<file path="config.mk">
export PLATFORM = asap7
export DESIGN_NAME = alu_decode_stage
export DESIGN_NICKNAME = d
export VERILOG_FILES = /design/src/rtl/alu_decode_stage.sv
export SDC_FILE = /design/constraint.sdc
export NUM_CORES = 1
export LEC_CHECK = 0
export BUFFER_PORTS_ARGS = -buffer_cell BUFx2_ASAP7_75t_R
export CAP_MARGIN = 20
export CORE_MARGIN = 1
export CORE_UTILIZATION = 55
export CORNER = BC
export CTS_BUF_LIST = BUFx16f_ASAP7_75t_R
export CTS_CLUSTER_SIZE = 28
export DETAILED_ROUTE_END_ITERATION = 7
export PLACE_DENSITY_LB_ADDON = 0.3
export SLEW_MARGIN = 20
export SYNTH_ARGS = -nofsm -noshare
export SYNTH_HDL_FRONTEND = slang
export SYNTH_SLANG_ARGS = --single-unit
</file>
<file path="constraint.sdc">
# times in ps, capacitances in fF
create_clock -name clk -period 570 [get_ports clk]
set_input_delay 114 -clock clk [delete_from_list [all_inputs] [get_ports clk]]
set_output_delay 114 -clock clk [all_outputs]
set_load 0.5 [all_outputs]
</file>
<file path="src/rtl/alu_decode_stage.sv">
// LA32R decode/operand-select stage: decodes one instruction per cycle into a one-hot
// ALU control word plus both operands, held in a single-entry valid/ready register.
module alu_decode_stage #(
  parameter int OP_W   = 14,
  parameter int DATA_W = 32
) (
  input  logic              clk,
  input  logic              rst,
  input  logic              flush,
  input  logic              in_valid,
  output logic              in_ready,
  input  logic [DATA_W-1:0] in_pc,
  input  logic [31:0]       in_inst,
  output logic [4:0]        rf_raddr1,
  output logic [4:0]        rf_raddr2,
  input  logic [DATA_W-1:0] rf_rdata1,
  input  logic [DATA_W-1:0] rf_rdata2,
  output logic              out_valid,
  input  logic              out_ready,
  output logic [OP_W-1:0]   alu_op,
  output logic [DATA_W-1:0] alu_src1,
  output logic [DATA_W-1:0] alu_src2,
  output logic [4:0]        out_rd,
  output logic              out_wen,
  output logic              out_illegal,
  output logic [DATA_W-1:0] out_pc
);
  localparam int B_ADD = 0, B_IMM = 1, B_OR = 2, B_SUB = 3, B_XOR = 4, B_SRA = 5,
                 B_AND = 6, B_SLL = 7, B_SRL = 8, B_SLTU = 9, B_NOR = 10, B_SLT = 11;

  logic [OP_W-1:0]   d_op;
  logic [DATA_W-1:0] d_src1, d_src2, rj_val, rk_val, si12, zi12, ui20, ui5;
  logic              d_legal;

  assign rf_raddr1 = in_inst[9:5];
  assign rf_raddr2 = in_inst[14:10];
  assign in_ready  = !out_valid || out_ready;

  // r0 reads as zero no matter what the register file returns
  assign rj_val = (rf_raddr1 == 5'd0) ? '0 : rf_rdata1;
  assign rk_val = (rf_raddr2 == 5'd0) ? '0 : rf_rdata2;
  assign si12   = {{20{in_inst[21]}}, in_inst[21:10]};
  assign zi12   = {20'd0, in_inst[21:10]};
  assign ui20   = {in_inst[24:5], 12'd0};
  assign ui5    = {27'd0, in_inst[14:10]};

  always_comb begin
    d_op    = '0;
    d_src1  = '0;
    d_src2  = '0;
    d_legal = 1'b1;
    case (in_inst[31:15])
      17'h20:  begin d_op[B_ADD]  = 1'b1; d_src1 = rj_val; d_src2 = rk_val; end
      17'h22:  begin d_op[B_SUB]  = 1'b1; d_src1 = rj_val; d_src2 = rk_val; end
      17'h24:  begin d_op[B_SLT]  = 1'b1; d_src1 = rj_val; d_src2 = rk_val; end
      17'h25:  begin d_op[B_SLTU] = 1'b1; d_src1 = rj_val; d_src2 = rk_val; end
      17'h28:  begin d_op[B_NOR]  = 1'b1; d_src1 = rj_val; d_src2 = rk_val; end
      17'h29:  begin d_op[B_AND]  = 1'b1; d_src1 = rj_val; d_src2 = rk_val; end
      17'h2a:  begin d_op[B_OR]   = 1'b1; d_src1 = rj_val; d_src2 = rk_val; end
      17'h2b:  begin d_op[B_XOR]  = 1'b1; d_src1 = rj_val; d_src2 = rk_val; end
      17'h2e:  begin d_op[B_SLL]  = 1'b1; d_src1 = rj_val; d_src2 = rk_val; end
      17'h2f:  begin d_op[B_SRL]  = 1'b1; d_src1 = rj_val; d_src2 = rk_val; end
      17'h30:  begin d_op[B_SRA]  = 1'b1; d_src1 = rj_val; d_src2 = rk_val; end
      17'h81:  begin d_op[B_SLL]  = 1'b1; d_src1 = rj_val; d_src2 = ui5; end
      17'h89:  begin d_op[B_SRL]  = 1'b1; d_src1 = rj_val; d_src2 = ui5; end
      17'h91:  begin d_op[B_SRA]  = 1'b1; d_src1 = rj_val; d_src2 = ui5; end
      default: begin
        case (in_inst[31:22])
          10'h00a: begin d_op[B_ADD]  = 1'b1; d_src1 = rj_val; d_src2 = si12; end
          10'h008: begin d_op[B_SLT]  = 1'b1; d_src1 = rj_val; d_src2 = si12; end
          10'h009: begin d_op[B_SLTU] = 1'b1; d_src1 = rj_val; d_src2 = si12; end
          10'h00d: begin d_op[B_AND]  = 1'b1; d_src1 = rj_val; d_src2 = zi12; end
          10'h00e: begin d_op[B_OR]   = 1'b1; d_src1 = rj_val; d_src2 = zi12; end
          10'h00f: begin d_op[B_XOR]  = 1'b1; d_src1 = rj_val; d_src2 = zi12; end
          default: begin
            case (in_inst[31:25])
              7'h0a:   begin d_op[B_IMM] = 1'b1; d_src1 = ui20; end
              7'h0e:   begin d_op[B_ADD] = 1'b1; d_src1 = in_pc; d_src2 = ui20; end
              default: d_legal = 1'b0;
            endcase
          end
        endcase
      end
    endcase
  end

  // flush beats an incoming transfer; the data registers only move on an accept
  always_ff @(posedge clk or posedge rst) begin
    if (rst) begin
      out_valid   <= 1'b0;
      alu_op      <= '0;
      alu_src1    <= '0;
      alu_src2    <= '0;
      out_rd      <= '0;
      out_wen     <= 1'b0;
      out_illegal <= 1'b0;
      out_pc      <= '0;
    end else if (flush) begin
      out_valid <= 1'b0;
    end else if (in_valid && in_ready) begin
      out_valid   <= 1'b1;
      alu_op      <= d_op;
      alu_src1    <= d_src1;
      alu_src2    <= d_src2;
      out_rd      <= in_inst[4:0];
      out_wen     <= d_legal && (in_inst[4:0] != 5'd0);
      out_illegal <= !d_legal;
      out_pc      <= in_pc;
    end else if (out_ready) begin
      out_valid <= 1'b0;
    end
  end
endmodule

</file>
## Yosys cells after proc, flatten, opt, wreduce, memory -nomap -nowiden

Cells that the tools add are included.

| operators by class | value |
|---|---|
| bitwise logic cells | 1 |
| reductions and logical operators | 27 |
| equal/unequal tests | 22 |
| multiplexer cells | 35 |

Operators with widths:

| kind | number |
|---|---|
| 32-bit case mux with 2 select lines | 3 |
| 17-bit by 6-bit == test with 1-bit output, second input constant | 11 |
| 32-bit 2-to-1 mux | 5 |
| 13-bit OR reduction | 6 |
| 10-bit by 4-bit == test with 1-bit output, second input constant | 6 |
| 17-bit by 8-bit == test with 1-bit output, second input constant | 3 |
| 1-bit 2-to-1 mux | 20 |
| 7-bit by 4-bit == test with 1-bit output, second input constant | 2 |
| 1-bit case mux with 2 select lines | 7 |
| 14-bit OR reduction | 1 |
| 11-bit OR reduction | 1 |
| 5-bit logical NOT | 2 |
| 3-bit OR reduction | 3 |
| 2-bit OR reduction | 4 |
| 6-bit OR reduction | 1 |
| 5-bit nonzero test | 1 |
| 5-bit OR reduction | 1 |
| 3-bit nonzero test | 1 |
| 1-bit logical AND | 2 |
| 1-bit logical NOT | 2 |
| 2-bit AND reduction | 1 |
| 1-bit logical OR | 1 |
| 1-bit NOT | 1 |

| word-level totals | value |
|---|---|
| output and inout bits | 129 |
| register bits after elaboration | 116 |
| input bits | 133 |

## Depth between registers and ports, before layout

Gate-level depths: netlist of run 1.

| logic depth | value |
|---|---|
| depth in word-level cells | 6 |
| mapped depth | 10 |

## Least setup slack after synthesis of run 1

OpenSTA, ideal clock, no wires.

| timing path | value |
|---|---|
| path type | input -> register |
| from | in in_inst[23] |
| to | reg alu_src1[0] |
| setup time | 14.8 ps |
| buffers on the path | 4 |
| data required time | 555.2 ps |
| data arrival time | 304.7 ps |
| setup slack | 250.4 ps |
| cell stages on the path | 10 |
| cell sequence | BUFx6f OR4x1 BUFx6f INVx1 AND5x2 OR3x1 BUFx6f OA31x2 BUFx6f AO221x2 |

| on the way | value |
|---|---|
| cells in the longest elaborated chain, start to end | 4 |
| elaborated cells on any way between the ends | 24 |

RTL lines:

| element | RTL line | source |
|---|---|---|
| from (decl) | 13 | `input logic [31:0] in_inst,` |
| 10-bit by 4-bit == test with 1-bit output | 68 | `case (in_inst[31:22])` |
| 6-bit OR reduction (no source line) | -- |  |
| 32-bit 2-to-1 mux | 68 |  |
| 32-bit 2-to-1 mux (*) | 52 | `case (in_inst[31:15])` |
| to (signal assigned) | 103 | `alu_src1 <= d_src1;` |
| to (decl) | 21 | `output logic [DATA_W-1:0] alu_src1,` |

Mark *: on every way between the ends. The rest lies on a longest branch, timed or not.
A chain may end at the register's enable or synchronous reset.

## Final worst setup path of run 1

| timing path | value |
|---|---|
| from | in in_inst[27] |
| to | reg alu_src1[18] |

| on the way | value |
|---|---|
| cells in the longest elaborated chain, start to end | 4 |
| elaborated cells on any way between the ends | 27 |

RTL lines:

| element | RTL line |
|---|---|
| 10-bit by 4-bit == test with 1-bit output / 7-bit by 4-bit == test with 1-bit output (equally long branches) | 68, 76 |
| 6-bit OR reduction (no source line) / 32-bit case mux with 2 select lines (equally long branches) | -- |
| 32-bit 2-to-1 mux | 68 |
| 32-bit 2-to-1 mux (*) | 52 |

Marks and branches as above.

==> run metrics, run 1 <==
CTS Sinks 116; share of the synthesized area in the top cell type 0.450; status complete, no violations; cts hold-fix bufs 0; top-level I/O count 262; routed wl M4 453 µm; Core ar. 176 µm²; port bufs 259; Crit Path Max Fanout 32; worst-margin pin slew 195 ps; end of the worst hold path alu_op[3]; Final nets 1191; CP Buf/Inv Count 1; Hold Path Cell Cnt 1; reg2reg path depth 6; Worst path slowest cell OR4x1; Yosys reg bits 116; syn avg cell area 0.134 µm²; vias in the first global route 7642; effective utilization at floorplan 0.556; Primary FF master, synth DFFASRHQNx1; WP data required 597 ps; maximum clock insertion buffer count 2; Die Width 15.3 µm; WS Path Type primary input to flop; DR DRC count 0; Max IR drop VDD 0.00309 V; GPL Wtd Cong 0.634; Critical Path Start Type primary input; FILL cells 920; CTS tree built; worst skew pair latency 46 ps; Clock Skew 4.36 ps; number of diodes 0; clock root cell BUFx16f; final hold vios 0; largest net degree at the start of global routing 117; crit path cell chain BUFx2, OR4x1, NOR3x2, OA211x2, OR3x1, OA31x2, AO221x2; Async S/R FF share, synth 1.00; min-delay src alu_op[3]; synthesized area 97.7 µm²; routed wl M3 1120 µm; Pins Over Slew Limit 0; setup repair after global routing missed its margin no; top cells by area, synth DFFASRHQNx1 (45%), INVx1 (5.9%), AO21x1 (5.6%); DRT antenna net count 0; first-pass GRT wire length 3880 µm; total gr overflow 0; WL per Instance 2.18 µm; Synthesis Warnings 1; clock transition at the registers of the reported paths 8 ps; sequential area share after synthesis 0.450; Final Critical Period 379 ps; die height 15.3 µm; Post-Synthesis Cells 728; initial DRC count 348; drt first pass iters 4; Area Growth Syn to Fin 28.9%; max cap viols 0; Rel. slew slack 0.389; M2 WL 823 µm; Critical Path Max Stage Delay 63 ps; Cell Rows 49; Util after Layout 0.716; H-tree depth 4; post-CTS setup buffers 0; die area 235 µm²; P per Cell Area 7180 nW/µm²; Detailed Place HPWL 1890 µm; Setup TNS 0 ps; final worst path period share 0.664; Num CTS Buffers 17; final setup fails 0; post-synth cell types 38; fmax 2.64 GHz; mean number of vias per cell 6.96; via count 8142; Resize count post-CTS 0; GRT Overall Usage 0.132; worst reg2reg path endpoint alu_src1[7]; share of layout cells above drive strength 1 0.443; family with the most delay on the worst path compound AO/OA/AOI/OAI gates; Post-Place Cells 1137; Hold Crit Class flop to flop; Crit path arrival time 406 ps; Reg-to-Reg Start out_valid; Yosys top cell by area DFFASRHQNx1; total leakage power 66.3 nW; WL final 2550 µm; Layout Cells excl Fill 1169; CP endpoint kind flop; reg-to-reg slack, setup 277 ps
[final cells by class]
| cell class | instances | area [µm²] | area share |
|---|---|---|---|
| timing repair buffer | 262 | 19.3 | 0.153 |
| clock inverter | 15 | 1.11 | 0.00880 |
| clock buffer | 17 | 5.45 | 0.0433 |
| tap | 98 | 2.86 | 0.0227 |
| multi-input combinational | 410 | 42.2 | 0.335 |
| tie | 118 | 5.16 | 0.0410 |
| sequential | 116 | 44.0 | 0.349 |
| inverter | 133 | 5.85 | 0.0465 |
[cell usage after synthesis (4+ instances only)]
master	n
OR4x1	8
NOR2x1	8
AOI21x1	6
BUFx2	56
OR2x2	42
AND4x1	6
OR5x1	6
OA21x2	42
AO32x1	22
AO31x2	5
AND2x2	46
INVx1	132
AND3x1	59
NAND2x1	32
NOR3x1	4
AO221x2	30
BUFx6f	8
AO21x1	62
OR3x1	11
OA211x2	5
DFFASRHQNx1	116
[layer usage]
layer | vias up | share of wire | global-route usage
M3 | 783 | 0.44 | 0.239
M7 | - | 0 | 0
M1 | 2974 | - | -
M6 | 0 | 0 | 0
M4 | 166 | 0.18 | 0.0715
M2 | 4219 | 0.32 | 0.298
M5 | 0 | 0.061 | 0.0473
[cells by family (layout without fill, tap and decap cells)]
group                  Yosys count  after routing  share of synthesized area
flip-flops                     116            116                      0.450
buffers and inverters          200            427                      0.117
other                            2            118                   0.000896
AO/OA/AOI/OAI                  181            181                      0.213
AND/OR/NAND/NOR                229            229                      0.218
[placed cells by master, fill, tap and decap left out, types with 6 or more instances in the layout]
| cell | count |
|---|---|
| BUFx2 | 259 |
| INVx1 | 132 |
| DFFASRHQNx1 | 116 |
| TIEHIx1 | 116 |
| AO21x1 | 62 |
| AND3x1 | 58 |
| AND2x2 | 46 |
| OR2x2 | 42 |
| OA21x2 | 42 |
| NAND2x1 | 32 |
| AO221x2 | 30 |
| AO32x1 | 22 |
| BUFx16f | 17 |
| OR3x1 | 10 |
| NOR2x1 | 8 |
| OR4x1 | 8 |
| OR5x1 | 6 |
| AND4x1 | 6 |
| INVx2 | 6 |
| AOI21x1 | 6 |
[report_power, final]
group	leakage (nW)	total [mW]	switching [mW]	internal, mW
clock network	6.29	0.445	0.161	0.284
registers	13.0	0.277	0.0141	0.263
logic	47.1	0.182	0.0872	0.0952
total	66.3	0.904	0.262	0.642
[through the flow]
stage | power [mW] | setup slack [ps] | hold WS [ps] | cell area (µm²)
2_1_floorplan | 0.396 | 241 | 36.9 | 103
3_3_place_gp | 0.460 | 158 | 38.1 | 119
3_5_place_dp | 0.462 | 155 | 38.2 | 119
4_1_cts | 0.905 | 198 | 38.4 | 126
5_1_grt | 0.928 | 190 | 39.6 | 126
6_report | 0.904 | 191 | 38.3 | 126
[worst max-delay path by stage]
stage                      from      endpoint  cells after the start
floorplan                   rst     alu_op[0]                      1
global placement    in_inst[27]  alu_src1[12]                      7
detailed placement  in_inst[27]  alu_src1[11]                      7
CTS                 in_inst[27]   alu_src1[7]                      7
global route        in_inst[27]   alu_src1[7]                      7
finish              in_inst[27]  alu_src1[18]                      7
[sequential cells by signal (all words and copies together) (netlist names)]
register,count
out_pc,32
out_wen,1
out_illegal,1
out_valid,1
out_rd,5
alu_op,12
alu_src1,32
alu_src2,32
(Power assumes the default switching activity.)
==> run 2: changes to the inputs <==
--- a/config.mk
+++ b/config.mk
@@ -8,7 +8,7 @@
 export BUFFER_PORTS_ARGS = -buffer_cell BUFx2_ASAP7_75t_R
 export CAP_MARGIN = 20
 export CORE_MARGIN = 1
-export CORE_UTILIZATION = 55
+export CORE_UTILIZATION = 47
 export CORNER = BC
 export CTS_BUF_LIST = BUFx16f_ASAP7_75t_R
 export CTS_CLUSTER_SIZE = 28
==> constraint.sdc (replaced) <==
# times in ps, capacitances in fF
create_clock -name clk -period 325 [get_ports clk]
set_input_delay 65 -clock clk [delete_from_list [all_inputs] [get_ports clk]]
set_output_delay 65 -clock clk [all_outputs]
set_load 0.5 [all_outputs]
==> run metrics, run 2 (synthesized netlist as in run 1, its figures left out) <==
Rel. slew slack 0.606; Final Critical Period 271 ps; status complete, no violations; commonest non-fill, non-tap cell in the layout BUFx2; maximum clock insertion buffer count 2; clock root cell BUFx16f; Core ar. 206 µm²; final worst path period share 0.835; Hold Crit Class primary input to async pin; reg-to-reg slack, setup 89 ps; setup repair after global routing missed its margin no; Power Total 1.61 mW; worst reg2reg path endpoint alu_op[0]; Reg-to-Reg Start out_valid; CP endpoint alu_src1[12]; Critical Path Start Type primary input; first-pass GRT wire length 4020 µm; Cell Rows 53; Die Width 16.4 µm; Num CTS Buffers 17; via count 8133; number of diodes 0; max cap viols 0; worst-margin pin slew 126 ps; largest net degree at the start of global routing 70; Crit Path Max Fanout 23; GRT Overall Usage 0.119; Resize count post-CTS 0; die area 269 µm²; share of layout cells above drive strength 1 0.450; fmax 3.69 GHz; Max IR drop VDD 0.00598 V; final setup fails 0; final hold vios 0; Clock Skew 4.61 ps; Setup TNS 0 ps; worst setup path start in_inst[24]; die height 16.4 µm; clock transition at the registers of the reported paths 9 ps; CTS tree built; Area Growth Syn to Fin 31.2%; WL per Instance 2.22 µm; WL final 2650 µm; DR DRC count 0; CP endpoint kind flop; DRT antenna net count 0; worst skew pair latency 47 ps; commonest cells after routing, fill and taps aside BUFx2 (259), INVx1 (132), DFFASRHQNx1 (116), TIEHIx1 (116), AO21x1 (62); mean number of vias per cell 6.83; Util after Layout 0.623; top-level I/O count 262; Detailed Place HPWL 1990 µm; reg2reg path depth 6; P per Cell Area 12600 nW/µm²; Pins Over Slew Limit 0; drt first pass iters 4; port bufs 259; Crit path arrival time 298 ps; total leakage power 68.2 nW; WP data required 352 ps; cts hold-fix bufs 0; biggest regs alu_src1 x32, alu_src2 x32, out_pc x32; GPL Wtd Cong 0.594; total gr overflow 0; effective utilization at floorplan 0.475; WS Path Type primary input to flop; post-CTS setup buffers 0; Final nets 1205; initial DRC count 246; CTS Sinks 116; H-tree depth 4; vias in the first global route 7783
[run 2: cell count changes in the layout (fill, tap and decap cells not counted), sizes merged]
cell     change
BUF         +14
CKINVDC      +2
INV          -2
[run 2: how the worst min path moves through the flow]
stage               startpoint          end  depth (start not counted)
floorplan            alu_op[3]    alu_op[3]                          1
global placement     alu_op[3]    alu_op[3]                          1
detailed placement     out_wen      out_wen                          1
CTS                        rst  alu_src1[8]                          2
global route               rst  alu_src1[8]                          2
finish                     rst  alu_src1[8]                          2
[run 2: metrics by stage]
step	area [µm²]	cells	hold slack, ps	setup slack (ps)
finish	128	1191	30.5	53.8
global route	128	1191	30.2	51.3
CTS	128	1191	29.6	61.4
detailed placement	121	1159	39.0	17.0
global placement	121	1159	37.8	19.2
floorplan	103	844	36.9	45.3
[run 2: power by group]
group	switching, mW	leakage [nW]	internal (mW)
logic	0.154	48.7	0.169
registers	0.0249	13.0	0.460
clock network	0.303	6.52	0.504
total	0.482	68.2	1.13
[run 2: worst max-delay path: stages]
cell and delay [ps]:
BUFx2 18, OR4x1 52, NOR2x2 20, AND5x1 32, OR4x1 20, OA31x2 35
BUFx6f 23, AO221x2 25
[run 2: per-layer routing]
metal	global-route usage	up-vias	routed length, µm
M6	0	0	0
M4	0.0601	156	450
M3	0.215	720	1140
M1	-	3002	-
M7	0	-	0
M5	0.0414	0	141
M2	0.277	4255	912
[run 2: final cells by class]
type / count / area [µm²]
Tap cell: 106 / 3.09
Sequential cell: 116 / 44.0
Clock buffer: 17 / 5.45
Clock inverter: 15 / 1.72
Fill cell: 1143 / 77.4
Timing Repair Buffer: 276 / 20.7
Multi-Input combinational cell: 410 / 42.2
Tie cell: 118 / 5.16
Inverter: 133 / 5.85
==> run 3: changes to the inputs <==
--- a/config.mk
+++ b/config.mk
@@ -8,7 +8,7 @@
 export BUFFER_PORTS_ARGS = -buffer_cell BUFx2_ASAP7_75t_R
 export CAP_MARGIN = 20
 export CORE_MARGIN = 1
-export CORE_UTILIZATION = 47
+export CORE_UTILIZATION = 52
 export CORNER = BC
 export CTS_BUF_LIST = BUFx16f_ASAP7_75t_R
 export CTS_CLUSTER_SIZE = 28
==> constraint.sdc (replaced) <==
# times in ps, capacitances in fF
create_clock -name clk -period 261 [get_ports clk]
set_input_delay 52.2 -clock clk [delete_from_list [all_inputs] [get_ports clk]]
set_output_delay 52.2 -clock clk [all_outputs]
set_load 0.5 [all_outputs]
==> run metrics, run 3 (synthesized netlist as in run 1, its figures left out) <==
status complete, no violations; routed wl M4 472 µm; Critical Path Max Stage Delay 43 ps; worst skew pair latency 48 ps; Area Growth Syn to Fin 32.9%; GRT Overall Usage 0.130; number of diodes 0; drt first pass iters 4; Pint 1.41 mW; setup repair after global routing missed its margin no; cts hold-fix bufs 0; DRT antenna net count 0; post-CTS setup buffers 0; power share of the sequential group 0.303; final setup fails 0; Resize count post-CTS 0; share of layout cells above drive strength 1 0.461; Detailed Place HPWL 2030 µm; sw frac 0.293; first-pass GRT wire length 4040 µm; FILL cells 949; die area 247 µm²; mean number of vias per cell 6.97; Crit Path Max Fanout 8; GPL Wtd Cong 0.580; top-level I/O count 262; clock transition at the registers of the reported paths 10 ps; Seq. cell area 44.0 µm²; Cell Rows 50; final hold vios 0; Crit path arrival time 258 ps; WP data required 288 ps; initial DRC count 274; reg-to-reg slack, setup 32 ps; max cap viols 0; area of the multi-input gates 42.2 µm²; clock root cell BUFx16f; worst reg2reg path endpoint alu_src2[14]; H-tree depth 4; vias in the first global route 7674; total gr overflow 0; Final Critical Period 231 ps; Rel. slew slack 0.653; Critical Path Start Type primary input; Num CTS Buffers 17; port bufs 259; worst setup path start in_inst[26]; M2 WL 860 µm; Die Width 15.7 µm; worst-margin pin slew 111 ps; die height 15.7 µm; effective utilization at floorplan 0.529; Clock Power Share 0.491; Clock Skew 6.17 ps; Final nets 1230; Sw Pwr 584 µW; Hold Crit Class primary input to flop; maximum clock insertion buffer count 2; P per Cell Area 15400 nW/µm²; Power Total 1.99 mW; CTS Sinks 116; WL final 2660 µm; biggest regs alu_src1 x32, alu_src2 x32, out_pc x32; WL per Instance 2.20 µm; logic gate share of total power 0.207; reg2reg path depth 8; Max IR drop VDD 0.00681 V; crit path cell chain BUFx2, OR4x1, BUFx3, NOR3x2, OA211x2, OR3x1, OA31x2, BUFx3, AO221x2; WS Path Type primary input to flop; via count 8435; total leakage power 70.5 nW; critical path's most frequent cell BUFx3; Core ar. 184 µm²; Reg-to-Reg Start out_valid; DR DRC count 0; CTS tree built; CP endpoint alu_src1[7]; final worst path period share 0.884; routed wl M3 1180 µm; CP endpoint kind flop; fmax 4.33 GHz; Pins Over Slew Limit 0; commonest non-fill, non-tap cell in the layout BUFx2; largest net degree at the start of global routing 63; Setup TNS 0 ps; DR top layer M5; Worst path slowest cell OR4x1; commonest cells after routing, fill and taps aside BUFx2 (259), INVx1 (133), DFFASRHQNx1 (116), TIEHIx1 (116), AO21x1 (62)
-- run 3: cell count changes in the layout (fill, tap and decap cells not counted), sizes merged --
cell | previous run | this run
BUF | 293 | 318
CKINVDC | 2 | 0
INV | 146 | 148
-- run 3: area by class of cell --
class | instances | share of cell area
Tap cell | 100 | 0.0225
Sequential cell | 116 | 0.339
Timing Repair Buffer | 301 | 0.178
Clock buffer | 17 | 0.0420
Multi-Input combinational cell | 410 | 0.325
Inverter | 133 | 0.0450
Clock inverter | 15 | 0.00865
Tie cell | 118 | 0.0398
-- run 3: worst max-delay path: cells and delay by family --
kind,cells,cell delay (ps)
and+or+nand+nor,3,68
AOI/OAI and AO/OA,3,73
buffers and inverters,3,59
-- run 3: metal layers --
layer / vias to the layer above / global-route usage
M2: 4407 / 0.300
M7: - / 0
M1: 3052 / -
M5: 0 / 0.0455
M3: 819 / 0.241
M6: 0 / 0
M4: 157 / 0.0593
-- run 3: how the worst min path moves through the flow --
stage	depth (start not counted)	slack, ps	startpoint	end
2_1_floorplan	1	37	alu_op[3]	alu_op[3]
3_3_place_gp	1	38	alu_op[3]	alu_op[3]
3_5_place_dp	1	38	alu_op[3]	alu_op[3]
4_1_cts	2	18	rf_rdata2[30]	alu_src2[30]
5_1_grt	2	16	rf_rdata2[21]	alu_src2[21]
6_report	2	19	rf_rdata2[20]	alu_src2[20]
-- run 3: power by group through the flow --
stage	Sequential (mW)	Clock [mW]	Combinational, mW
after floorplan	0.609	0	0.252
after global placement	0.611	0	0.407
after detailed placement	0.612	0	0.409
after CTS	0.604	0.981	0.411
after global routing	0.606	1.01	0.433
final	0.604	0.978	0.412
-- run 3: through the flow --
stage                util  setup slack (ps)  cells  instance area, µm²  hold slack, ps
floorplan               -              3.23    844                 103            36.9
global placement    0.668             -7.38   1178                 123            37.8
detailed placement  0.668             -10.1   1178                 123            38.5
CTS                 0.704              34.1   1210                 130            17.9
global route        0.704              29.7   1210                 130            16.2
finish              0.704              30.3   1210                 130            18.6
